==> src/rtl/fetcher_pkg.sv <==
// -----------------------------------------------------------------------------
// fetcher_pkg
// Shared definitions for the multi-warp instruction fetcher:
//   fetcher_state_t : per-warp fetch FSM state with fixed encodings
//   DEF_*           : default parameter values
//   idx_width()     : width of an index into N items (at least 1 bit)
// -----------------------------------------------------------------------------
package fetcher_pkg;

    typedef enum logic [1:0] {
        IDLE     = 2'b00,
        WAITING  = 2'b01,
        FETCHING = 2'b10,
        FETCHED  = 2'b11
    } fetcher_state_t;

    localparam int DEF_NUM_WARPS   = 4;
    localparam int DEF_ADDR_WIDTH  = 12;
    localparam int DEF_INSTR_WIDTH = 32;

    function automatic int idx_width(input int n);
        return (n > 1) ? $clog2(n) : 1;
    endfunction

endpackage

==> src/rtl/multi_warp_fetcher_rr_arbiter.sv <==
// -----------------------------------------------------------------------------
// rr_arbiter
// Purely combinational round-robin arbiter. Grants the first requester found
// when searching upward from ptr_i, wrapping modulo N.
// Ports:
//   req_i       [N-1:0]  request vector
//   ptr_i       [IW-1:0] search start index
//   grant_o     [N-1:0]  one-hot grant (all zero when no request)
//   grant_idx_o [IW-1:0] index of the granted requester (0 when none)
// -----------------------------------------------------------------------------
module rr_arbiter
    import fetcher_pkg::*;
#(
    parameter  int N  = 4,
    localparam int IW = idx_width(N)
) (
    input  logic [N-1:0]  req_i,
    input  logic [IW-1:0] ptr_i,
    output logic [N-1:0]  grant_o,
    output logic [IW-1:0] grant_idx_o
);

    logic          found;
    logic [IW-1:0] idx;

    always_comb begin
        grant_o     = '0;
        grant_idx_o = '0;
        found       = 1'b0;
        idx         = '0;
        for (int i = 0; i < N; i++) begin
            idx = IW'((32'(ptr_i) + 32'(i)) % 32'(N));
            if (!found && req_i[idx]) begin
                found        = 1'b1;
                grant_o[idx] = 1'b1;
                grant_idx_o  = idx;
            end
        end
    end

endmodule

==> src/rtl/multi_warp_fetcher.sv <==
// -----------------------------------------------------------------------------
// multi_warp_fetcher
// Serves NUM_WARPS warps from one shared instruction-memory read port. Each
// warp owns a fetch FSM (IDLE/WAITING/FETCHING/FETCHED), a captured PC and an
// instruction holding register. A round-robin arbiter hands the port to one
// WAITING warp at a time; only one request is outstanding.
//
// Memory handshake: read_valid/read_address are raised on the grant edge and
// held stable until a cycle with read_ready=1; that cycle transfers the data.
// read_ready while read_valid=0 is ignored.
//
// Ports:
//   clk, reset (async, active low)
//   fetch_req/flush/consume [NUM_WARPS]     per-warp controls
//   pc [NUM_WARPS*ADDR_WIDTH]                warp w at [w*ADDR_WIDTH +: ADDR_WIDTH]
//   instruction_mem_read_valid/_address      request to memory
//   instruction_mem_read_ready/_data         response from memory
//   fetcher_state [NUM_WARPS*2]              per-warp FSM state
//   instruction [NUM_WARPS*INSTR_WIDTH]      per-warp held instruction
//   instruction_valid [NUM_WARPS]            warp is in FETCHED
// Optional (macro FETCHER_PERF_COUNTERS_EN):
//   perf_fetch_count [32], perf_stall_cycles [32]
// -----------------------------------------------------------------------------
module multi_warp_fetcher
    import fetcher_pkg::*;
#(
    parameter int NUM_WARPS   = DEF_NUM_WARPS,
    parameter int ADDR_WIDTH  = DEF_ADDR_WIDTH,
    parameter int INSTR_WIDTH = DEF_INSTR_WIDTH
) (
    input  logic                             clk,
    input  logic                             reset,
    input  logic [NUM_WARPS-1:0]             fetch_req,
    input  logic [NUM_WARPS*ADDR_WIDTH-1:0]  pc,
    input  logic [NUM_WARPS-1:0]             flush,
    input  logic [NUM_WARPS-1:0]             consume,
    output logic                             instruction_mem_read_valid,
    output logic [ADDR_WIDTH-1:0]            instruction_mem_read_address,
    input  logic                             instruction_mem_read_ready,
    input  logic [INSTR_WIDTH-1:0]           instruction_mem_read_data,
    output logic [NUM_WARPS*2-1:0]           fetcher_state,
    output logic [NUM_WARPS*INSTR_WIDTH-1:0] instruction,
    output logic [NUM_WARPS-1:0]             instruction_valid
`ifdef FETCHER_PERF_COUNTERS_EN
    ,
    output logic [31:0]                      perf_fetch_count,
    output logic [31:0]                      perf_stall_cycles
`endif
);

    localparam int IDXW = idx_width(NUM_WARPS);

    fetcher_state_t         state_q [NUM_WARPS];
    fetcher_state_t         state_d [NUM_WARPS];
    logic [ADDR_WIDTH-1:0]  pc_q    [NUM_WARPS];
    logic [ADDR_WIDTH-1:0]  pc_d    [NUM_WARPS];
    logic [INSTR_WIDTH-1:0] instr_q [NUM_WARPS];
    logic [INSTR_WIDTH-1:0] instr_d [NUM_WARPS];

    logic                  rd_valid_q, rd_valid_d;
    logic [ADDR_WIDTH-1:0] rd_addr_q, rd_addr_d;
    logic                  bus_busy_q, bus_busy_d;
    logic [IDXW-1:0]       owner_q, owner_d;
    logic [IDXW-1:0]       rr_ptr_q, rr_ptr_d;
    logic                  discard_q, discard_d;

    logic [NUM_WARPS-1:0]  req_vec;
    logic [NUM_WARPS-1:0]  grant_oh;
    logic [IDXW-1:0]       grant_idx;
    logic                  grant;
    logic                  complete;
    logic                  keep;

    // A warp being flushed this cycle must not be handed the bus.
    always_comb begin
        req_vec = '0;
        for (int w = 0; w < NUM_WARPS; w++) begin
            req_vec[w] = (state_q[w] == WAITING) && !flush[w];
        end
    end

    rr_arbiter #(.N(NUM_WARPS)) u_arb (
        .req_i       (req_vec),
        .ptr_i       (rr_ptr_q),
        .grant_o     (grant_oh),
        .grant_idx_o (grant_idx)
    );

    // bus_busy_q is still set in the cycle the transfer completes, so the
    // earliest next grant is naturally the following cycle.
    assign grant    = !bus_busy_q && (|grant_oh);
    assign complete = rd_valid_q && instruction_mem_read_ready;
    // Data is kept only if the owner was neither flushed earlier nor now.
    assign keep     = complete && !discard_q && !flush[owner_q];

    always_comb begin
        state_d    = state_q;
        pc_d       = pc_q;
        instr_d    = instr_q;
        rd_valid_d = rd_valid_q;
        rd_addr_d  = rd_addr_q;
        bus_busy_d = bus_busy_q;
        owner_d    = owner_q;
        rr_ptr_d   = rr_ptr_q;
        discard_d  = discard_q;

        if (complete) begin
            rd_valid_d = 1'b0;
            bus_busy_d = 1'b0;
            discard_d  = 1'b0;
            rr_ptr_d   = (owner_q == IDXW'(NUM_WARPS - 1)) ? '0 : owner_q + 1'b1;
        end

        if (grant) begin
            rd_valid_d = 1'b1;
            rd_addr_d  = pc_q[grant_idx];
            bus_busy_d = 1'b1;
            owner_d    = grant_idx;
            discard_d  = 1'b0;
        end

        for (int w = 0; w < NUM_WARPS; w++) begin
            if (flush[w]) begin
                state_d[w] = IDLE;
                // Request stays on the bus; remember to drop its data.
                if (state_q[w] == FETCHING && !complete) begin
                    discard_d = 1'b1;
                end
            end else begin
                unique case (state_q[w])
                    IDLE: begin
                        if (fetch_req[w]) begin
                            state_d[w] = WAITING;
                            pc_d[w]    = pc[w*ADDR_WIDTH +: ADDR_WIDTH];
                        end
                    end
                    WAITING: begin
                        if (grant && grant_oh[w]) begin
                            state_d[w] = FETCHING;
                        end
                    end
                    FETCHING: begin
                        if (keep && owner_q == IDXW'(w)) begin
                            state_d[w] = FETCHED;
                            instr_d[w] = instruction_mem_read_data;
                        end
                    end
                    FETCHED: begin
                        if (consume[w]) begin
                            if (fetch_req[w]) begin
                                state_d[w] = WAITING;
                                pc_d[w]    = pc[w*ADDR_WIDTH +: ADDR_WIDTH];
                            end else begin
                                state_d[w] = IDLE;
                            end
                        end
                    end
                    default: state_d[w] = IDLE;
                endcase
            end
        end
    end

    always_ff @(posedge clk or negedge reset) begin
        if (!reset) begin
            for (int w = 0; w < NUM_WARPS; w++) begin
                state_q[w] <= IDLE;
                pc_q[w]    <= '0;
                instr_q[w] <= '0;
            end
            rd_valid_q <= 1'b0;
            rd_addr_q  <= '0;
            bus_busy_q <= 1'b0;
            owner_q    <= '0;
            rr_ptr_q   <= '0;
            discard_q  <= 1'b0;
        end else begin
            state_q    <= state_d;
            pc_q       <= pc_d;
            instr_q    <= instr_d;
            rd_valid_q <= rd_valid_d;
            rd_addr_q  <= rd_addr_d;
            bus_busy_q <= bus_busy_d;
            owner_q    <= owner_d;
            rr_ptr_q   <= rr_ptr_d;
            discard_q  <= discard_d;
        end
    end

    assign instruction_mem_read_valid   = rd_valid_q;
    assign instruction_mem_read_address = rd_addr_q;

    always_comb begin
        fetcher_state     = '0;
        instruction       = '0;
        instruction_valid = '0;
        for (int w = 0; w < NUM_WARPS; w++) begin
            fetcher_state[2*w +: 2]                 = state_q[w];
            instruction[w*INSTR_WIDTH +: INSTR_WIDTH] = instr_q[w];
            instruction_valid[w]                    = (state_q[w] == FETCHED);
        end
    end

`ifdef FETCHER_PERF_COUNTERS_EN
    logic [31:0] perf_fetch_q;
    logic [31:0] perf_stall_q;
    logic        any_waiting;

    always_comb begin
        any_waiting = 1'b0;
        for (int w = 0; w < NUM_WARPS; w++) begin
            if (state_q[w] == WAITING) any_waiting = 1'b1;
        end
    end

    always_ff @(posedge clk or negedge reset) begin
        if (!reset) begin
            perf_fetch_q <= '0;
            perf_stall_q <= '0;
        end else begin
            if (keep)                      perf_fetch_q <= perf_fetch_q + 32'd1;
            if (any_waiting && bus_busy_q) perf_stall_q <= perf_stall_q + 32'd1;
        end
    end

    assign perf_fetch_count  = perf_fetch_q;
    assign perf_stall_cycles = perf_stall_q;
`endif

endmodule

==> config.mk <==
export PLATFORM = asap7
export DESIGN_NAME = multi_warp_fetcher
export DESIGN_NICKNAME = d
export VERILOG_FILES = /design/src/rtl/fetcher_pkg.sv /design/src/rtl/multi_warp_fetcher_rr_arbiter.sv /design/src/rtl/multi_warp_fetcher.sv
export SDC_FILE = /design/constraint.sdc
export NUM_CORES = 1
export LEC_CHECK = 0
export BUFFER_PORTS_ARGS = -buffer_cell BUFx2_ASAP7_75t_R
export CAP_MARGIN = 10
export CORE_MARGIN = 2
export CORE_UTILIZATION = 50
export CORNER = BC
export CTS_BUF_LIST = BUFx16f_ASAP7_75t_R
export CTS_CLUSTER_DIAMETER = 10
export DETAILED_ROUTE_END_ITERATION = 8
export HOLD_SLACK_MARGIN = 6.0
export PLACE_DENSITY = 0.77
export SYNTH_ARGS = -nofsm -noshare
export SYNTH_HDL_FRONTEND = slang
export SYNTH_SLANG_ARGS = --single-unit
==> constraint.sdc <==
# times in ps, capacitances in fF
create_clock -name clk -period 260 [get_ports clk]
set_input_delay 52 -clock clk [delete_from_list [all_inputs] [get_ports clk]]
set_output_delay 52 -clock clk [all_outputs]
set_load 1 [all_outputs]
# ---- After elaboration in Yosys (flattened, before gate mapping)
# Index checks and enable logic that the tools add are counted.
dict set report totals {
  reg_bits 202
  in_bits 95
  out_inout_bits 153
  word_cells 220
}
dict set report op_classes {
  n_addsub 4
  order_cmp 10
  eq_ne 35
  n_mux 85
  bitwise_logic 8
  reduce_logical 61
}
# operator n
set ops {}
lappend ops {{$mux 12} 10}
lappend ops {{$pmux 12 s2} 4}
lappend ops {{$mux 2} 25}
lappend ops {{$pmux 2 s4} 4}
lappend ops {{$mux 1} 28}
lappend ops {{$logic_and 1x1->1} 27}
lappend ops {{$bmux 12 s2} 1}
lappend ops {{$ne 3x2->1 const B} 8}
lappend ops {{$ne 3x3->1 const B} 8}
lappend ops {{$reduce_and 3->1} 8}
lappend ops {{$eq 2x2->1 const B} 10}
lappend ops {{$mux 4} 4}
lappend ops {{$reduce_and 4->1} 4}
lappend ops {{$lt 2x3->1 const B} 5}
lappend ops {{$or 4x4->4} 3}
lappend ops {{$logic_not 1->1} 11}
lappend ops {{$bmux 1 s2} 5}
lappend ops {{$eq 2x1->1 const B} 5}
lappend ops {{$logic_not 2->1} 5}
lappend ops {{$reduce_bool 2->1} 5}
lappend ops {{$demux 1 s2} 4}
lappend ops {{$ge 2x1->1 const B} 4}
lappend ops {{$ne 2x2->1 const B} 4}
lappend ops {{$add 2x1->2 const B} 2}
lappend ops {{other kinds (5)} 9}

# ---- Logic depth before layout (Yosys ltp)
# Gate-level depths: netlist of the first run.
dict set report depth {
  depth_word 25
  mapped_depth 9
  mapped_depth_nobuf 7
}

# ---- Cells and area by module
# A second synthesis of the first run with hierarchy kept.
dict set report unflattened {
  hier_cells 1032
  hier_area_um2 150.130
}
# module instances cells_per_inst area_per_inst_um2 seq_area_each_um2
set by_module_without_submodules {}
lappend by_module_without_submodules {multi_warp_fetcher 1 1000 146.631 76.574}
lappend by_module_without_submodules {rr_arbiter 1 32 3.499 0.000}

# ---- Worst setup path before layout of the first run
# Ideal clock, no wire load.
dict set report synth_path {
  path_kind {register -> register}
  from {register state_q, in the netlist fetcher_state[3]}
  to {register rd_addr_q[2] (netlist: instruction_mem_read_address[2])}
  t_arrival_ps 205.5
  path_slack_ps 39.4
  path_stages_with_launch 10
  synth_period_minus_slack_ps 220.6
  cell_sequence {DFFASRHQNx1 > BUFx6f > INVx8 > OR3x2 > AND3x2 > OR3x2 > BUFx6f > OR4x1 > AND4x1 > AOI21x1}
}
dict set report synth_via {
  elab_chain_len 18
  word_cells_on_any_way 36
  classes_between {eq/ne: 1; mux: 22; bitwise: 4; reduce/logical: 9}
}
# element line
set synth_rtl {}
lappend synth_rtl {{from (decl)} multi_warp_fetcher.sv:53} ;# fetcher_state_t state_q [NUM_WARPS];
lappend synth_rtl {{from (signal assigned)} multi_warp_fetcher.sv:178} ;# state_q <= state_d;
lappend synth_rtl {{$eq 2x1->1 (*)} multi_warp_fetcher.sv:78} ;# req_vec[w] = (state_q[w] == WAITING) && !flush[w];
lappend synth_rtl {{$logic_and 1x1->1 (*)} multi_warp_fetcher.sv:78}
lappend synth_rtl {{$bmux 1 s2} multi_warp_fetcher_rr_arbiter.sv:33} ;# if (!found && req_i[idx]) begin
lappend synth_rtl {{$mux 1 (implied by the code)} multi_warp_fetcher_rr_arbiter.sv:33}
lappend synth_rtl {{$mux 1} multi_warp_fetcher_rr_arbiter.sv:33}
lappend synth_rtl {{$logic_not 1->1} multi_warp_fetcher_rr_arbiter.sv:33}
lappend synth_rtl {{$logic_and 1x1->1} multi_warp_fetcher_rr_arbiter.sv:33}
lappend synth_rtl {{$mux 1} multi_warp_fetcher_rr_arbiter.sv:33}
lappend synth_rtl {{$logic_not 1->1} multi_warp_fetcher_rr_arbiter.sv:33}
lappend synth_rtl {{$logic_and 1x1->1} multi_warp_fetcher_rr_arbiter.sv:33}
lappend synth_rtl {{$mux 1} multi_warp_fetcher_rr_arbiter.sv:33}
lappend synth_rtl {{$logic_not 1->1} multi_warp_fetcher_rr_arbiter.sv:33}
lappend synth_rtl {{$logic_and 1x1->1} multi_warp_fetcher_rr_arbiter.sv:33}
lappend synth_rtl {{$mux 2} multi_warp_fetcher_rr_arbiter.sv:33}
lappend synth_rtl {{$not 2->3 (implied by the code)} multi_warp_fetcher.sv:116} ;# rd_addr_d = pc_q[grant_idx];
lappend synth_rtl {{$bmux 12 s2} multi_warp_fetcher.sv:116}
lappend synth_rtl {{$mux 12 (implied by the code) (2 in series)} multi_warp_fetcher.sv:116}
lappend synth_rtl {{to (signal assigned)} multi_warp_fetcher.sv:182} ;# rd_addr_q <= rd_addr_d;
lappend synth_rtl {{to (decl)} multi_warp_fetcher.sv:61} ;# logic [ADDR_WIDTH-1:0] rd_addr_q, rd_addr_d;
# Every way passes the cells marked *; elsewhere a longest branch is shown, timed or not. The select of a mux whose other input is x is not followed.
# A chain may end at the register's enable or synchronous reset.

# ---- Worst setup path after layout of the first run
dict set report layout_path {
  from {register state_q, in the netlist fetcher_state[3]}
  to {register rd_addr_q[3] (netlist: instruction_mem_read_address[3])}
}
# The elaborated chain is that of the path after synthesis.

==> results of run 1 <==
## placed cells by master (no fill, tap or decap), drive strengths merged, types with 2 or more instances in the layout
cell type  instances
AND4              16
OA211              5
BUF              289
INV              164
OR3                8
DFFASRHQN        202
NAND2              5
OR4               30
NOR3               2
OA33               4
AND2              24
OAI21              4
AOI21             20
NOR2             189
AND3              13
AO221             13
OR2                3
TIEHI            202
OA21              13
AO21             193
## registers in the layout, summed over array words and instances (netlist names)
name                          count
pc_q                             48
instruction_mem_read_address     12
fetcher_state                     8
bus_busy_q                        1
discard_q                         1
owner_q                           2
instruction                     128
rr_ptr_q                          2
## cell families (layout without fill, tap and decap cells)
logic type / Yosys count / in the layout / synth area share, %
compound gates: 255 / 255 / 17.5
flops: 202 / 202 / 54.0
simple gates: 291 / 291 / 19.0
buf+inv: 222 / 454 / 9.35
other cells: 1 / 202 / 0.0309
xor+xnor: 1 / 1 / 0.113
## through the flow
| stage | hold slack (ps) | util (%) | total power, mW | cells |
|---|---|---|---|---|
| floorplan | 35.1 | - | 3.15 | 1173 |
| global placement | 39.8 | 61.4 | 3.58 | 1508 |
| detailed placement | 39.7 | 61.4 | 3.60 | 1508 |
| CTS | 7.30 | 63.1 | 4.48 | 1527 |
| global route | 6.67 | 63.1 | 4.61 | 1527 |
| finish | 10.3 | 63.1 | 4.46 | 1527 |
## power by group through the flow
stage	Clock (mW)	Sequential, mW	Combinational, mW
2_1_floorplan	0	1.87	1.27
5_1_grt	0.933	1.94	1.73
6_report	0.891	1.92	1.65
4_1_cts	0.901	1.92	1.66
3_5_place_dp	0	1.95	1.65
3_3_place_gp	0	1.95	1.63
## per-layer routing
metal	global-route usage (%)	up-vias
M6	0	0
M1	-	3770
M5	2.71	0
M7	0	-
M4	3.45	163
M2	20.9	5413
M3	18.3	774
## path summary, 6_finish.rpt
| path | startpoint | to | slack (ps) |
|---|---|---|---|
| max in group asynchronous | reset | bus_busy_q$_DFFE_PN0P_ | 163 |
| worst max-delay path | fetcher_state[3]$_DFFE_PN0P_ | instruction_mem_read_address[3]$_DFFE_PN0P_ | 12 |
| worst min-delay path | pc[22] | pc_q[34]$_DFFE_PN0P_ | 10 |
| worst max register to register | fetcher_state[3]$_DFFE_PN0P_ | instruction_mem_read_address[3]$_DFFE_PN0P_ | 12 |
| worst min register to register | instruction_mem_read_address[9]$_DFFE_PN0P_ | instruction_mem_read_address[9]$_DFFE_PN0P_ | 40 |
| min in group asynchronous | reset | instruction[42]$_DFFE_PN0P_ | 11 |
## cell type report
class | instances | area (um^2)
Fill cell | 1470 | 102
Sequential cell | 202 | 76.6
Multi-Input combinational cell | 547 | 51.9
Timing Repair Buffer | 276 | 21.0
Tie cell | 202 | 8.84
Inverter | 159 | 7.35
Clock buffer | 13 | 4.17
Tap cell | 122 | 3.56
Clock inverter | 6 | 0.642
==> metrics.txt, run 1 <==
CTS tree=built; WHS Path Cells=2; Synth Register Bits=202; endpoints failing setup=0; Max-Cap Viols=0; final setup margin=12.1 ps; largest cells by area after synthesis=DFFASRHQNx1, AO21x1, NOR2x1; Worst Reg-to-Reg Cells=7; Post-CTS Setup Bufs=0; Die Area=434 um^2; top layer in use=M5; antenna fix cells=0; GR Overflow Total=0; Startpoint Class=flip-flop; Die H=20.8 um; Clock power frac=20.0%; M2 wire length=1180 um; clock latency on the worst-skew pair=52 ps; crit end category=flip-flop; crit path DAT=284 ps; vias in the first global route=9134; pwr/cell area=25600 nW/um^2; share of cells above drive strength 1=26.5%; hold_buf cts=0; internal power=2.96 mW; Clock Skews=6.21 ps; CTS resizes=0; Seq pwr share=43.1%; combinational share of power=36.9%; async set-or-reset flop fraction in the synthesized netlist=100%; most numerous cell in the Yosys netlist=DFFASRHQNx1; Hold WC Path Type=primary input to flip-flop; routed length on M4=445 um; Critical Path Max Stage Delay=67 ps; CTS Buf Count=13; Tcrit/Tclk final=95.3%; highest ir drop seen on vdd=8.46 mV; maximum root-to-sink buffer count=3; Die X-Extent=20.8 um; drt first pass iters=4; Avg WL per Cell=2.25 um; pins over their slew limit=0; slew margin rel.=68.4%; worst-path fanout max=24; Synth top cells by count=DFFASRHQNx1, AO21x1, NOR2x1; leak pwr=95.8 nW; min Tclk post-route=248 ps; I/O pin count=248; final hold vios=0; syn_area_per_cell=0.146 um^2; IO buf count=247; Yosys cell types=43; Yosys top cell by area=DFFASRHQNx1; critical path, cell by cell=INVx8, OR3x2, AND3x2, OR3x2, OR4x1, AND4x1, AOI21x1; Root Buffer=BUFx16f; Synth top area share=54.0%; Area Overhead vs Synth=22.8%; Buf/Inv on CP=1; Clock transition at path regs=15 ps; Initial Util=51.4%; via count=10100; Sw Share=33.6%; pin slew with the least headroom to its limit=101 ps; sequential area share after synthesis=54.0%; Site Rows=61; DP Area=169 um^2; post-layout net count=1496; htree depth=1; Crit path max-delay family=simple AND/OR/NAND/NOR gates; Post-Synthesis Cells=972; CTS Sinks=202; post-synthesis instance area=142 um^2; Worst Path Required=296 ps; core area=276 um^2; Post-Place Worst Slack=10.6 ps; DR iter-0 viols=299; WS Path Type=flip-flop to flip-flop; DRT antenna net count=0; Slowest cell on crit path=DFFASRHQNx1; drt drc=0; Vias per Instance=6.63; first-pass GRT wire length=5210 um; setup TNS=0 ps; M3 routed WL=1600 um; ys flop type=DFFASRHQNx1; Final Wtd Congestion=0.586; All-Layer GR Usage=9.22%; most frequent CP cell=OR3x2; pin count of the biggest net entering global routing=51; Post-Route WL=3430 um; Fmax=4030 MHz; post-route cell area=174 um^2; status=complete, no violations; sw power=1.50 mW; CP Depth=7; HPWL Detailed=2660 um; Syn. warnings=1; RSZ-0062 raised after global routing=no
Power figures use the tool's default switching activity.
==> inputs of run 2 (changes only) <==
CTS_CLUSTER_SIZE = 28   (was unset)
clock period = 320 ps   (was 260 ps; I/O delays follow)
==> metrics.txt, run 2 (synthesized netlist as in run 1, its figures left out) <==
status=complete, no violations; max reg flops=128 (unchanged); Buf/Inv on CP=1 (unchanged); CTS resizes=0 (unchanged); Worst Path Required=357 ps (+61 ps); reg2reg setup slack=58 ps (+46 ps); WS Path Type=flip-flop to flip-flop; Slowest cell on crit path=DFFASRHQNx1; Site Rows=61 (unchanged); vias in the first global route=9089 (-0.49%); most common cell after layout, fill and taps aside=BUFx2; Crit path max-delay family=simple AND/OR/NAND/NOR gates; htree depth=1 (unchanged); setup TNS=0 ps (unchanged); DRT antenna net count=0 (unchanged); internal power=2.33 mW (-21%); pwr/cell area=20400 nW/um^2 (-20%); post-layout net count=1487 (-0.60%); sw power=1.19 mW (-21%); slew margin rel.=38.8% (-30 points); via count=9928 (-1.9%); drt drc=0 (unchanged); Fmax=3820 MHz (-5.3%); CTS Sinks=202 (unchanged); final hold vios=0 (unchanged); Startpoint Class=flip-flop; highest ir drop seen on vdd=8.12 mV (-4.0%); crit end category=flip-flop; critical path, cell by cell=INVx8, OR3x2, AND3x2, OA21x2, OR3x1, NAND2x2, AO21x1; Post-Route WL=3340 um (-2.8%); worst-path fanout max=15 (-38%); Initial Util=51.4% (unchanged); post-route cell area=172 um^2 (-0.96%); Post-CTS Setup Bufs=0 (unchanged); CTS Buf Count=11 (-2); Clock Skews=6.91 ps (+0.699 ps); Hold WC Path Type=primary input to asynchronous set/reset pin; first-pass GRT wire length=5140 um (-1.4%); commonest cells after routing, fill and taps aside=BUFx2, DFFASRHQNx1, TIEHIx1; endpoints failing setup=0 (unchanged); Post-Layout Cell Count=1517 (-0.65%); leak pwr=94.3 nW (-1.6%); pins over their slew limit=0 (unchanged); Sw Share=33.8% (+0.19 points); DR iter-0 viols=311 (+4.0%); Final Core Density=62.5% (-0.61 points); CTS tree=built; Clock power frac=18.5% (-1.5 points); hold_buf cts=0 (unchanged); final setup margin=58.2 ps (+46.1 ps); clock latency on the worst-skew pair=53 ps (about the same); Die H=20.8 um (unchanged); I/O pin count=248 (unchanged); Vias per Instance=6.54 (-1.3%); IO buf count=247 (unchanged); share of cells above drive strength 1=26.1% (-0.38 points); Die Area=434 um^2 (unchanged); Seq pwr share=44.9% (+1.8 points); antenna fix cells=0 (unchanged); Clock transition at path regs=22 ps (+7 ps); DP Area=169 um^2 (-0.46%); maximum root-to-sink buffer count=3 (unchanged); RSZ-0062 raised after global routing=no; Inst Count DP=1501 (-0.46%); drt first pass iters=4 (unchanged); crit path DAT=299 ps (+15 ps); GR Overflow Total=0 (unchanged); Critical Path Max Stage Delay=76 ps (+8 ps); pin count of the biggest net entering global routing=70 (+37%); pin slew with the least headroom to its limit=196 ps (+94.5 ps); Root Buffer=BUFx16f; Avg WL per Cell=2.20 um (-2.1%); Final Wtd Congestion=0.576 (-1.6%); core area=276 um^2 (unchanged); HPWL Detailed=2590 um (-2.5%); Pwr Total=3.52 mW (-21%); Area Overhead vs Synth=21.6%; hold slack=16.3 ps (+6.00 ps); Max-Cap Viols=0 (unchanged); All-Layer GR Usage=9.07% (-0.15 points); Tcrit/Tclk final=81.8% (-14 points); Die X-Extent=20.8 um (unchanged); Post-Place Worst Slack=44.5 ps (+33.9 ps); min Tclk post-route=262 ps (+13.9 ps); combinational share of power=36.6% (-0.3 points)
==> run 2: changes by cell type in the layout (fill, tap and decap cells not counted) <==
cell	before	now
BUFx16f	13	11
INVx4	0	3
INVx1	151	149
INVx5	2	1
BUFx6f	8	5
CKINVDCx8	1	0
BUFx3	21	17
==> run 2: final cells by class <==
| cell class | instances | area [um^2] |
|---|---|---|
| fillers | 1478 | 103 |
| flip-flops and latches | 202 | 76.6 |
| multi-input cells | 547 | 51.9 |
| repair buffers | 269 | 20.3 |
| tie cells | 202 | 8.84 |
| inverters | 159 | 7.35 |
| well taps | 122 | 3.56 |
| clock buffers | 11 | 3.53 |
| clock inverters | 5 | 0.394 |
==> run 2: power by group through the flow <==
stage / registers [mW] / logic [mW] / clock network, mW
6_report: 1.58 / 1.29 / 0.650
5_1_grt: 1.60 / 1.36 / 0.680
4_1_cts: 1.58 / 1.29 / 0.657
3_5_place_dp: 1.60 / 1.29 / 0
3_3_place_gp: 1.60 / 1.28 / 0
2_1_floorplan: 1.52 / 1.03 / 0
==> run 2: worst paths after layout <==
kind,from,to,depth (start not counted)
min in group clk,flush[3],fetcher_state[7]$_DFFE_PN0P_,2
worst min-delay path,reset,instruction[106]$_DFFE_PN0P_,1
max in group asynchronous,reset,pc_q[31]$_DFFE_PN0P_,2
worst max-delay path,fetcher_state[3]$_DFFE_PN0P_,owner_q[0]$_DFFE_PN0P_,7
worst max register to register,fetcher_state[3]$_DFFE_PN0P_,owner_q[0]$_DFFE_PN0P_,7
worst min register to register,instruction_mem_read_address[9]$_DFFE_PN0P_,instruction_mem_read_address[9]$_DFFE_PN0P_,1
==> run 2: metal layers <==
layer | wire (um) | part of all wire, % | global-route usage (%) | up-vias
M1 | - | - | - | 3751
M2 | 1190 | 35 | 21.1 | 5270
M3 | 1500 | 45 | 17.5 | 730
M4 | 424 | 13 | 2.86 | 175
M5 | 229 | 6.9 | 3.23 | 2
M6 | 0 | 0 | 0 | 0
M7 | 0 | 0 | 0 | -
==> inputs of run 3 (changes only) <==
PLACE_DENSITY = 0.8   (was 0.77)
clock period = 238 ps   (was 320 ps; I/O delays follow)
==> metrics.txt, run 3 (synthesized netlist as in run 1, its figures left out) <==
status=complete, no violations; endpoints failing setup=0 (unchanged); max reg flops=128 (unchanged); CTS Sinks=202 (unchanged); Tcrit/Tclk final=97.2% (+15 points); Initial Util=51.4% (unchanged); drt drc=0 (unchanged); DP Area=171 um^2 (+1.8%); Clock Skews=5.44 ps (-1.46 ps); most frequent CP cell=AOI21x1; post-route cell area=179 um^2 (+3.7%); crit path DAT=268 ps (-31 ps); critical path, cell by cell=INVx3, AND3x1, AOI21x1, OR3x2, OR4x1, AND4x1, AOI21x1; leak pwr=99.9 nW (+5.9%); CP Capture Point=instruction_mem_read_address[8]$_DFFE_PN0P_; CP startpoint=fetcher_state[6]$_DFFE_PN0P_; post-layout net count=1554 (+4.5%); Area Overhead vs Synth=26.1%; Die X-Extent=20.8 um (unchanged); Fmax=4320 MHz (+13%); Max-Cap Viols=0 (unchanged); Root Buffer=BUFx16f; final setup margin=6.56 ps (-51.6 ps); Vias per Instance=6.72 (+2.6%); Post-Route WL=3480 um (+4.3%); Final Wtd Congestion=0.578 (+0.26%); drt first pass iters=4 (unchanged); pin slew with the least headroom to its limit=112 ps (-83.7 ps); I/O pin count=248 (unchanged); share of cells above drive strength 1=29.4% (+3.3 points); WS Path Type=flip-flop to flip-flop; Die H=20.8 um (unchanged); Pwr Total=4.84 mW (+37%); reg2reg setup slack=7 ps (-52 ps); pin count of the biggest net entering global routing=51 (-27%); vias in the first global route=9317 (+2.5%); CTS tree=built; Die Area=434 um^2 (unchanged); pwr/cell area=27000 nW/um^2 (+33%); Worst R2R End=instruction_mem_read_address[8]$_DFFE_PN0P_; RSZ-0062 raised after global routing=no; Critical Path Max Stage Delay=59 ps (-17 ps); CTS Buf Count=11 (unchanged); maximum root-to-sink buffer count=3 (unchanged); Post-Place Worst Slack=2.88 ps (-41.6 ps); worst-path fanout max=12 (-3); htree depth=1 (unchanged); WHS Path Cells=2; setup TNS=0 ps (unchanged); Worst Reg-to-Reg Cells=7 (unchanged); via count=10600 (+7.1%); Inst Count DP=1525 (+1.6%); crit end category=flip-flop; IO buf count=247 (unchanged); antenna fix cells=0 (unchanged); Worst Path Required=274 ps (-82 ps); pins over their slew limit=0 (unchanged); HPWL Detailed=2710 um (+4.3%); GR Overflow Total=0 (unchanged); Avg WL per Cell=2.20 um (about the same); highest ir drop seen on vdd=9.82 mV (+21%); Slowest cell on crit path=DFFASRHQNx1; DRT antenna net count=0 (unchanged); Clock transition at path regs=28 ps (+6 ps); Startpoint Class=flip-flop; clock latency on the worst-skew pair=52 ps (about the same); first-pass GRT wire length=5250 um (+2.3%); startpoint of the worst-slack reg-to-reg timing path=fetcher_state[6]$_DFFE_PN0P_; Hold WC Path Type=primary input to flip-flop; Post-Layout Cell Count=1583 (+4.4%); commonest cells after routing, fill and taps aside=BUFx2, DFFASRHQNx1, TIEHIx1; All-Layer GR Usage=9.25% (+0.19 points); core area=276 um^2 (unchanged); final hold vios=0 (unchanged); most common cell after layout, fill and taps aside=BUFx2; min Tclk post-route=231 ps (-30.4 ps); slew margin rel.=65.0% (+26 points); DR iter-0 viols=380 (+22%); Site Rows=61 (unchanged)
run 3: repair_timing:
action,in CTS,in global routing
gates resized for setup,0,2
endpoints found under the setup margin,0,12
hold endpoints to repair,40,2
hold buffers,39,2
setup buffers,0,1
run 3: per-stage QoR:
stage | utilization [%] | hold WS, ps
floorplan | - | 30.7
global placement | 62.2 | 39.6
detailed placement | 62.2 | 39.6
CTS | 64.6 | 6.01
global route | 64.8 | 6.45
finish | 64.8 | 5.64
run 3: cell type report:
class | instances | area, um^2
fillers | 1486 | 96.9
tie cells | 202 | 8.84
flip-flops and latches | 202 | 76.6
well taps | 122 | 3.56
repair buffers | 335 | 26.4
multi-input cells | 548 | 52.2
clock buffers | 11 | 3.53
inverters | 159 | 7.35
clock inverters | 4 | 0.350
run 3: critical path, delay by kind of cell, from the launching register on:
kind                   cells  cell delay, ps
AND/OR/NAND/NOR            4             110
flip-flops                 1              59
AO/OA/AOI/OAI              2              30
buffers and inverters      1              10
run 3: worst min-delay path by stage:
stage,start,to,slack (ps)
final,instruction_mem_read_data[12],instruction[12]$_DFFE_PN0P_,6
after global routing,pc[26],pc_q[14]$_DFFE_PN0P_,6
after CTS,pc[21],pc_q[33]$_DFFE_PN0P_,6
after detailed placement,instruction_mem_read_address[6]$_DFFE_PN0P_,instruction_mem_read_address[6]$_DFFE_PN0P_,40
after global placement,instruction_mem_read_address[0]$_DFFE_PN0P_,instruction_mem_read_address[0]$_DFFE_PN0P_,40
after floorplan,reset,bus_busy_q$_DFFE_PN0P_,31
run 3: routing by layer:
layer | global-route usage (%) | up-vias | part of all wire, % | wire (um)
M1 | - | 3885 | - | -
M2 | 21.8 | 5766 | 35 | 1230
M3 | 17.9 | 815 | 46 | 1600
M4 | 3.11 | 165 | 13 | 459
M5 | 2.80 | 0 | 5.6 | 195
M6 | 0 | 0 | 0 | 0
M7 | 0 | - | 0 | 0
run 3: where the power goes:
part           switching (mW)  total (mW)  internal, mW
clock network           0.440       0.876         0.436
logic                   0.880        1.87         0.991
registers               0.317        2.09          1.77
